--- src/rtl/pipe_stage_reg_pkg.sv ---
// Shared definitions for the inter-stage pipeline register: occupancy encoding
// and default bundle widths for the standard stage boundaries.
package pipe_stage_reg_pkg;

  localparam int DATA_W_DEF = 96;  // {ALU_OUT, MEM_OUT, PC}
  localparam int CTRL_W_DEF = 8;   // {RES, MEM_TO_REG, REG_WRITE_ENABLED, WRITE_ADDR}
  localparam int CNT_W_DEF  = 16;

  // Every control bit idle: no register write, no memory op.
  localparam logic CTRL_BUBBLE_BIT = 1'b0;

  // Occupancy encoded as {main_valid, skid_valid}.
  typedef enum logic [1:0] {
    ST_EMPTY = 2'b00,
    ST_ONE   = 2'b10,
    ST_TWO   = 2'b11
  } stage_st_e;

endpackage

--- src/rtl/pipe_stage_reg_slot.sv ---
// One held bundle (data + control) with a valid flag. Clear drops the entry and
// parks control at the bubble value; data only changes on load.
module pipe_stage_reg_slot #(
  parameter int                DATA_W      = 96,
  parameter int                CTRL_W      = 8,
  parameter logic [CTRL_W-1:0] CTRL_BUBBLE = '0
) (
  input  logic              i_clk,
  input  logic              i_rst_n,
  input  logic              i_load,
  input  logic              i_clear,
  input  logic [DATA_W-1:0] i_data,
  input  logic [CTRL_W-1:0] i_ctrl,
  output logic              o_valid,
  output logic [DATA_W-1:0] o_data,
  output logic [CTRL_W-1:0] o_ctrl
);

  logic              r_valid;
  logic [DATA_W-1:0] r_data;
  logic [CTRL_W-1:0] r_ctrl;

  always_ff @(posedge i_clk or negedge i_rst_n) begin
    if (!i_rst_n) begin
      r_valid <= 1'b0;
      r_data  <= '0;
      r_ctrl  <= CTRL_BUBBLE;
    end else if (i_clear) begin
      r_valid <= 1'b0;
      r_ctrl  <= CTRL_BUBBLE;
    end else if (i_load) begin
      r_valid <= 1'b1;
      r_data  <= i_data;
      r_ctrl  <= i_ctrl;
    end
  end

  assign o_valid = r_valid;
  assign o_data  = r_data;
  assign o_ctrl  = r_ctrl;

endmodule

--- src/rtl/pipe_stage_reg.sv ---
// Inter-stage pipeline register with valid/ready, stall, flush-to-bubble and an
// optional skid entry that makes in_ready a pure register output.
module pipe_stage_reg
  import pipe_stage_reg_pkg::*;
#(
  parameter int                DATA_W      = DATA_W_DEF,
  parameter int                CTRL_W      = CTRL_W_DEF,
  parameter logic [CTRL_W-1:0] CTRL_BUBBLE = {CTRL_W{CTRL_BUBBLE_BIT}},
  parameter bit                SKID        = 1'b0,
  parameter int                CNT_W       = CNT_W_DEF
) (
  input  logic              i_clk,
  input  logic              i_rst_n,
  input  logic              i_stall,
  input  logic              i_flush,
  input  logic              i_in_valid,
  output logic              o_in_ready,
  input  logic [DATA_W-1:0] i_in_data,
  input  logic [CTRL_W-1:0] i_in_ctrl,
  output logic              o_out_valid,
  input  logic              i_out_ready,
  output logic [DATA_W-1:0] o_out_data,
  output logic [CTRL_W-1:0] o_out_ctrl,
  output logic [CNT_W-1:0]  o_bp_cycles
);

  logic              w_m_valid, w_m_load, w_m_clear, w_accept, w_pop;
  logic [DATA_W-1:0] w_m_din;
  logic [CTRL_W-1:0] w_m_cin;
  logic [CNT_W-1:0]  r_bp;

  assign w_pop = w_m_valid & i_out_ready;

  pipe_stage_reg_slot #(
    .DATA_W(DATA_W), .CTRL_W(CTRL_W), .CTRL_BUBBLE(CTRL_BUBBLE)
  ) u_main (
    .i_clk(i_clk), .i_rst_n(i_rst_n), .i_load(w_m_load), .i_clear(w_m_clear),
    .i_data(w_m_din), .i_ctrl(w_m_cin),
    .o_valid(w_m_valid), .o_data(o_out_data), .o_ctrl(o_out_ctrl)
  );

  if (SKID) begin : g_skid
    logic              r_in_ready;
    logic              w_s_valid, w_s_load, w_s_clear, w_s_next, w_m_from_s;
    logic [DATA_W-1:0] w_s_data;
    logic [CTRL_W-1:0] w_s_ctrl;
    stage_st_e         w_state;

    // in_ready is registered and blind to stall, so stall gates the transfer here.
    assign w_accept = i_in_valid & r_in_ready & ~i_stall;

    always_comb begin
      w_state    = stage_st_e'({w_m_valid, w_s_valid});
      w_m_load   = 1'b0;
      w_m_clear  = 1'b0;
      w_s_load   = 1'b0;
      w_s_clear  = 1'b0;
      w_s_next   = 1'b0;
      w_m_from_s = 1'b0;
      case (w_state)
        ST_EMPTY: w_m_load = w_accept;
        ST_ONE: begin
          if (w_pop) begin
            w_m_load  = w_accept;
            w_m_clear = ~w_accept;
          end else begin
            w_s_load = w_accept;
            w_s_next = w_accept;
          end
        end
        ST_TWO: begin
          if (w_pop) begin
            w_m_load   = 1'b1;
            w_m_from_s = 1'b1;
            w_s_clear  = 1'b1;
          end else begin
            w_s_next = 1'b1;
          end
        end
        default: begin
          w_m_clear = 1'b1;
          w_s_clear = 1'b1;
        end
      endcase
      // Flush beats everything, including an accept completing this cycle.
      if (i_flush) begin
        w_m_load  = 1'b0;
        w_s_load  = 1'b0;
        w_m_clear = 1'b1;
        w_s_clear = 1'b1;
        w_s_next  = 1'b0;
      end
    end

    assign w_m_din = w_m_from_s ? w_s_data : i_in_data;
    assign w_m_cin = w_m_from_s ? w_s_ctrl : i_in_ctrl;

    pipe_stage_reg_slot #(
      .DATA_W(DATA_W), .CTRL_W(CTRL_W), .CTRL_BUBBLE(CTRL_BUBBLE)
    ) u_skid (
      .i_clk(i_clk), .i_rst_n(i_rst_n), .i_load(w_s_load), .i_clear(w_s_clear),
      .i_data(i_in_data), .i_ctrl(i_in_ctrl),
      .o_valid(w_s_valid), .o_data(w_s_data), .o_ctrl(w_s_ctrl)
    );

    always_ff @(posedge i_clk or negedge i_rst_n) begin
      if (!i_rst_n) r_in_ready <= 1'b0;
      else          r_in_ready <= ~w_s_next;
    end

    assign o_in_ready = r_in_ready;
  end else begin : g_single
    logic w_in_ready;

    assign w_in_ready = ~i_stall & (~w_m_valid | i_out_ready);
    assign w_accept   = i_in_valid & w_in_ready;
    assign w_m_load   = w_accept & ~i_flush;
    assign w_m_clear  = i_flush | (w_pop & ~w_accept);
    assign w_m_din    = i_in_data;
    assign w_m_cin    = i_in_ctrl;
    assign o_in_ready = w_in_ready;
  end

  always_ff @(posedge i_clk or negedge i_rst_n) begin
    if (!i_rst_n)                                r_bp <= '0;
    else if (w_m_valid & ~i_out_ready & ~&r_bp)  r_bp <= r_bp + CNT_W'(1);
  end

  assign o_out_valid = w_m_valid;
  assign o_bp_cycles = r_bp;

endmodule

--- config.mk ---
export PLATFORM = asap7
export DESIGN_NAME = pipe_stage_reg
export DESIGN_NICKNAME = d
export VERILOG_FILES = /design/src/rtl/pipe_stage_reg_pkg.sv /design/src/rtl/pipe_stage_reg_slot.sv /design/src/rtl/pipe_stage_reg.sv
export SDC_FILE = /design/constraint.sdc
export NUM_CORES = 1
export LEC_CHECK = 0
export BUFFER_PORTS_ARGS = -buffer_cell BUFx2_ASAP7_75t_R
export CAP_MARGIN = 25
export CELL_PAD_IN_SITES_DETAIL_PLACEMENT = 2
export CELL_PAD_IN_SITES_GLOBAL_PLACEMENT = 2
export CORE_ASPECT_RATIO = 0.75
export CORE_UTILIZATION = 30
export CORNER = BC
export DETAILED_ROUTE_END_ITERATION = 7
export GPL_TIMING_DRIVEN = 0
export PLACE_DENSITY_LB_ADDON = 0.1
export SLEW_MARGIN = 15
export SYNTH_ARGS = -nofsm -noshare
export SYNTH_HDL_FRONTEND = slang
export SYNTH_SLANG_ARGS = --single-unit
--- constraint.sdc ---
# times in ps, capacitances in fF
create_clock -name i_clk -period 250 [get_ports i_clk]
set_clock_uncertainty 10 [all_clocks]
set_input_delay 50 -clock i_clk [delete_from_list [all_inputs] [get_ports i_clk]]
set_output_delay 50 -clock i_clk [all_outputs]
set_load 0.5 [all_outputs]
### After elaboration in Yosys (flattened, before gate mapping)

Index checks and enable logic that the tools add are counted.

| storage, ports and cells | value |
|---|---|
| flip-flop bits (word level) | 121 |
| logic and storage cells | 28 |
| output and inout bits | 122 |
| input port bits | 110 |

| operators by class | value |
|---|---|
| muxes and demuxes | 4 |
| bitwise logic cells | 15 |
| add/subtract/negate cells | 1 |
| reductions and logical operators | 4 |

Operators with widths:

| cell | count |
|---|---|
| $add A16 B1 Y16 const B | 1 |
| $mux W8 | 2 |
| $reduce_and A16 Y1 | 1 |
| $and A1 B1 Y1 | 7 |
| $not A1 Y1 | 6 |
| $mux W1 | 2 |
| $or A1 B1 Y1 | 2 |
| $reduce_and A2 Y1 | 1 |
| $reduce_bool A2 Y1 | 1 |
| $logic_not A1 Y1 | 1 |

### Longest topological paths before layout

| logic depth | value |
|---|---|
| depth in word-level cells | 9 |
| mapped depth | 6 |
| depth with buffers taken out | 4 |

### Cells and area by module

From an unflattened synthesis, not the netlist that was laid out.

| unflattened totals | value |
|---|---|
| cell total of the unflattened synthesis | 544 |
| area total of the unflattened synthesis | 79.592 µm² |

By module, submodules not included:

| module | instances | cells an instance | seq. area each (µm²) | area each (µm²) |
|---|---|---|---|---|
| pipe_stage_reg_slot | 1 | 456 | 39.803 | 66.806 |
| pipe_stage_reg | 1 | 88 | 6.065 | 12.787 |

### Worst setup path before layout

OpenSTA, ideal clock, no wires.

| timing path | value |
|---|---|
| path type | flip-flop to flip-flop |
| start point | register r_bp[11], in the netlist o_bp_cycles[11] |
| end point | register r_bp[7], in the netlist o_bp_cycles[7] |
| buffers on the path | 0 |
| path slack | 49.6 ps |
| data arrival time | 175.2 ps |
| setup time | 15.3 ps |
| stages on the path, launching flop included | 5 |
| data required time | 224.7 ps |
| cells stage by stage | DFFASRHQNx1 > OR4x2 > OR5x2 > NAND3x2 > XNOR2x1 |

| on the way | value |
|---|---|
| longest elaborated chain between the ends | 3 |

RTL lines:

| what | RTL line | source |
|---|---|---|
| from (decl) | pipe_stage_reg.sv:30 | `logic [CNT_W-1:0] r_bp;` |
| from (signal assigned) | pipe_stage_reg.sv:126 | `else if (w_m_valid & ~i_out_ready & ~&r_bp) r_bp <= r_bp + CNT_W'(1);` |
| $reduce_and A16 Y1 | pipe_stage_reg.sv:126 |  |
| $logic_not A1 Y1 | pipe_stage_reg.sv:126 |  |
| $and A1 B1 Y1 | pipe_stage_reg.sv:126 |  |

No other way between the ends.
A chain may end at the register's enable or synchronous reset.

### Final worst setup path

| timing path | value |
|---|---|
| start point | register u_main.r_valid, in the netlist u_main.o_valid |
| end point | output o_in_ready |

| on the way | value |
|---|---|
| longest elaborated chain between the ends | 3 |

RTL lines:

| what | RTL line | source |
|---|---|---|
| from (decl) | pipe_stage_reg_slot.sv:19 | `logic r_valid;` |
| from (signal assigned) | pipe_stage_reg_slot.sv:25 | `r_valid <= 1'b0;` |
| from (signal assigned) | pipe_stage_reg_slot.sv:29 | `r_valid <= 1'b0;` |
| from (signal assigned) | pipe_stage_reg_slot.sv:32 | `r_valid <= 1'b1;` |
| $not A1 Y1 | pipe_stage_reg.sv:115 | `assign w_in_ready = ~i_stall & (~w_m_valid \| i_out_ready);` |
| $or A1 B1 Y1 | pipe_stage_reg.sv:115 |  |
| $and A1 B1 Y1 | pipe_stage_reg.sv:115 |  |
| to (decl) | pipe_stage_reg.sv:17 | `output logic o_in_ready,` |

No other way between the ends.

==> impl_metrics.json <==
{
  "crit_required_ps": 190,
  "ys_types": 26,
  "synth_top_area_share_pct": 59.2,
  "gr-total-overflow": 0,
  "detailed_place_hpwl_um": 1680,
  "max_cap_viol_count": 0,
  "cp_top_family": "flip-flops",
  "synth_comb_area_leader": "simple AND/OR/NAND/NOR gates",
  "nets": 1065,
  "tns_ps": 0,
  "peakVddDrop_mv": 4.94,
  "yosysMostFrequentCell": "INVx1",
  "crit_slowest_cell": "DFFASRHQNx1",
  "vias_per_cell": 5.88,
  "core_um2": 255,
  "cts-root-buf": "BUFx4",
  "ant_nets": 0,
  "critPathArrivalTime_ps": 170,
  "worstMarginPinSlew_ps": 83.5,
  "avgRoutedWirePerCell_um": 2.09,
  "status": "finished, final reports clean",
  "synth_top_cell_by_area": "DFFASRHQNx1",
  "drive_gt1_share_pct": 47.6,
  "cts_setup_buffers": 0,
  "die_area_um2": 327,
  "ys.flop_type": "DFFASRHQNx1",
  "hold_buffers": 26,
  "final_max_slew_viol_count": 0,
  "grt_pass1_vias": 6349,
  "power_leakage_nw": 54.8,
  "cts.sinks": 121,
  "final_area_um2": 113,
  "h-tree-depth": 4,
  "worstPathMaxFanout": 5,
  "place_ws_ps": 26.5,
  "dp_cells": 982,
  "finalCritPeriodShare_pct": 92.0,
  "finalHoldViolCount": 0,
  "synth_compound_area_share_pct": 13.9,
  "grt_use_total_pct": 8.32,
  "synth_area_um2": 77.5,
  "setup_viol": 0,
  "cts_resized": 0,
  "synth_area_leaders": "DFFASRHQNx1 59%, AND2x2 11%, AO21x1 11%",
  "initial_core_util_pct": 30.4,
  "ioPinCount": 232,
  "grt_start_max_net_pins": 40,
  "yosys.area_share.simple_pct": 15.8,
  "hold_path_depth": 3,
  "fin_ws_ps": 20.1,
  "synthAdderAreaFrac_pct": 0,
  "ys_ff_latch": 121,
  "fin_crit_ps": 230,
  "drt_wl_total_um": 2240,
  "firstDrtPassIters": 4,
  "dpl_cell_area_um2": 104,
  "worst-r2r-cell-count": 6,
  "yosys_warnings": 1,
  "synthXorXnorAreaFrac_pct": 1.73,
  "async_flop_share_pct": 100,
  "dieHeight_um": 15.9,
  "avgSynthCellArea_um2": 0.147,
  "cellPowerDensity_mw_per_mm2": 19900,
  "grt_pass1_wl_um": 3400,
  "cts_tree": "built",
  "totalPowerFinal_mw": 2.25,
  "cts_inserted_buffers": 17,
  "synth_common_cells": "126 x INVx1, 121 x DFFASRHQNx1, 101 x AND2x2",
  "rows": 51,
  "instances_no_fill": 1070,
  "cts_buffer_depth": 2,
  "hold_path.class": "input port to register",
  "antenna_cells": 0,
  "die_w_um": 20.6,
  "worstSetupPathType": "register to output port",
  "crit_chain": "OR2x2 > AND2x2 > BUFx2",
  "yosysSeqAreaShare_pct": 59.2,
  "critPathCaptureType": "output port",
  "area_growth_pct": 46.0,
  "route.vias.total": 6287,
  "netlist_instances": 526,
  "critPathBufInv": 1,
  "slew-limit-headroom_pct": 73.9,
  "cp.depth": 3,
  "clock_latency_ps": 62,
  "drt-initial-drc-count": 114,
  "clk_pin_slew_ps": 11,
  "drc": 0,
  "max_freq_ghz": 4.35,
  "max_stage_delay_ps": 53,
  "rsz0062_at_grt": "false",
  "routabilityCongestion": 0.567,
  "port_buffers": 231,
  "critPathLaunchType": "register"
}
[metal layers]
layer	up-vias	wire [um]	GRT usage, %
M7	-	0	0
M5	0	142	3.49
M2	3474	864	17.6
M4	136	204	4.27
M3	342	1030	15.8
M6	0	0	0
M1	2335	-	-
[metrics by stage]
stage / utilization [%] / hold slack (ps)
2_1_floorplan: - / 23.1
3_3_place_gp: 40.2 / 30.0
3_5_place_dp: 40.6 / 29.9
4_1_cts: 43.5 / 0.0346
5_1_grt: 44.3 / 0.0659
6_report: 44.3 / 2.92
[path summary, 6_finish.rpt]
kind	startpoint	end	slack [ps]
max in group asynchronous	i_rst_n	u_main.o_data[61]	131
min reg2reg	o_bp_cycles[15]	o_bp_cycles[15]	30
max reg2reg	u_main.o_valid	u_main.o_data[48]	32
max	u_main.o_valid	o_in_ready	20
min in group asynchronous	i_rst_n	u_main.o_data[23]	11
min	i_in_data[70]	u_main.o_data[70]	3
[layout make-up]
class                      instances  area, um2
fill                            1708        142
sequential                       121       45.9
multi-input combinational        256       24.3
timing repair buffer             290       21.9
inverter                         126       5.51
tie                              121       5.29
clock buffer                      28       5.22
tap                              102       2.97
buffer                            22       1.72
clock inverter                     4      0.292
[logic make-up (layout without fill, tap and decap cells)]
logic type,Yosys count,after routing
AO/OA/AOI/OAI,116,116
XOR/XNOR,8,8
buffers and inverters,148,470
flip-flops,121,121
other,1,121
AND/OR/NAND/NOR,132,132
[state kept, by name (all words and copies together) (netlist names)]
name / count
o_bp_cycles: 16
u_main.o_ctrl: 8
u_main.o_data: 96
u_main.o_valid: 1
[tightest hold or removal path, stage by stage]
cell and delay (ps):
BUFx2 10, AND2x2 13, AO21x1 12
[report_power, final]
group	internal [mW]	switching (mW)
combinational	0.295	0.239
sequential	0.766	0.0726
clock	0.578	0.303
[cell usage in the layout (no fill, tap or decap), types with 6 or more instances in the layout]
master       count
INVx1          126
BUFx2          303
AND2x2         101
BUFx10          16
NOR2x1           6
AO21x1          98
TIEHIx1        121
AO22x1           8
BUFx3            9
DFFASRHQNx1    121
(Power assumes the default switching activity.)
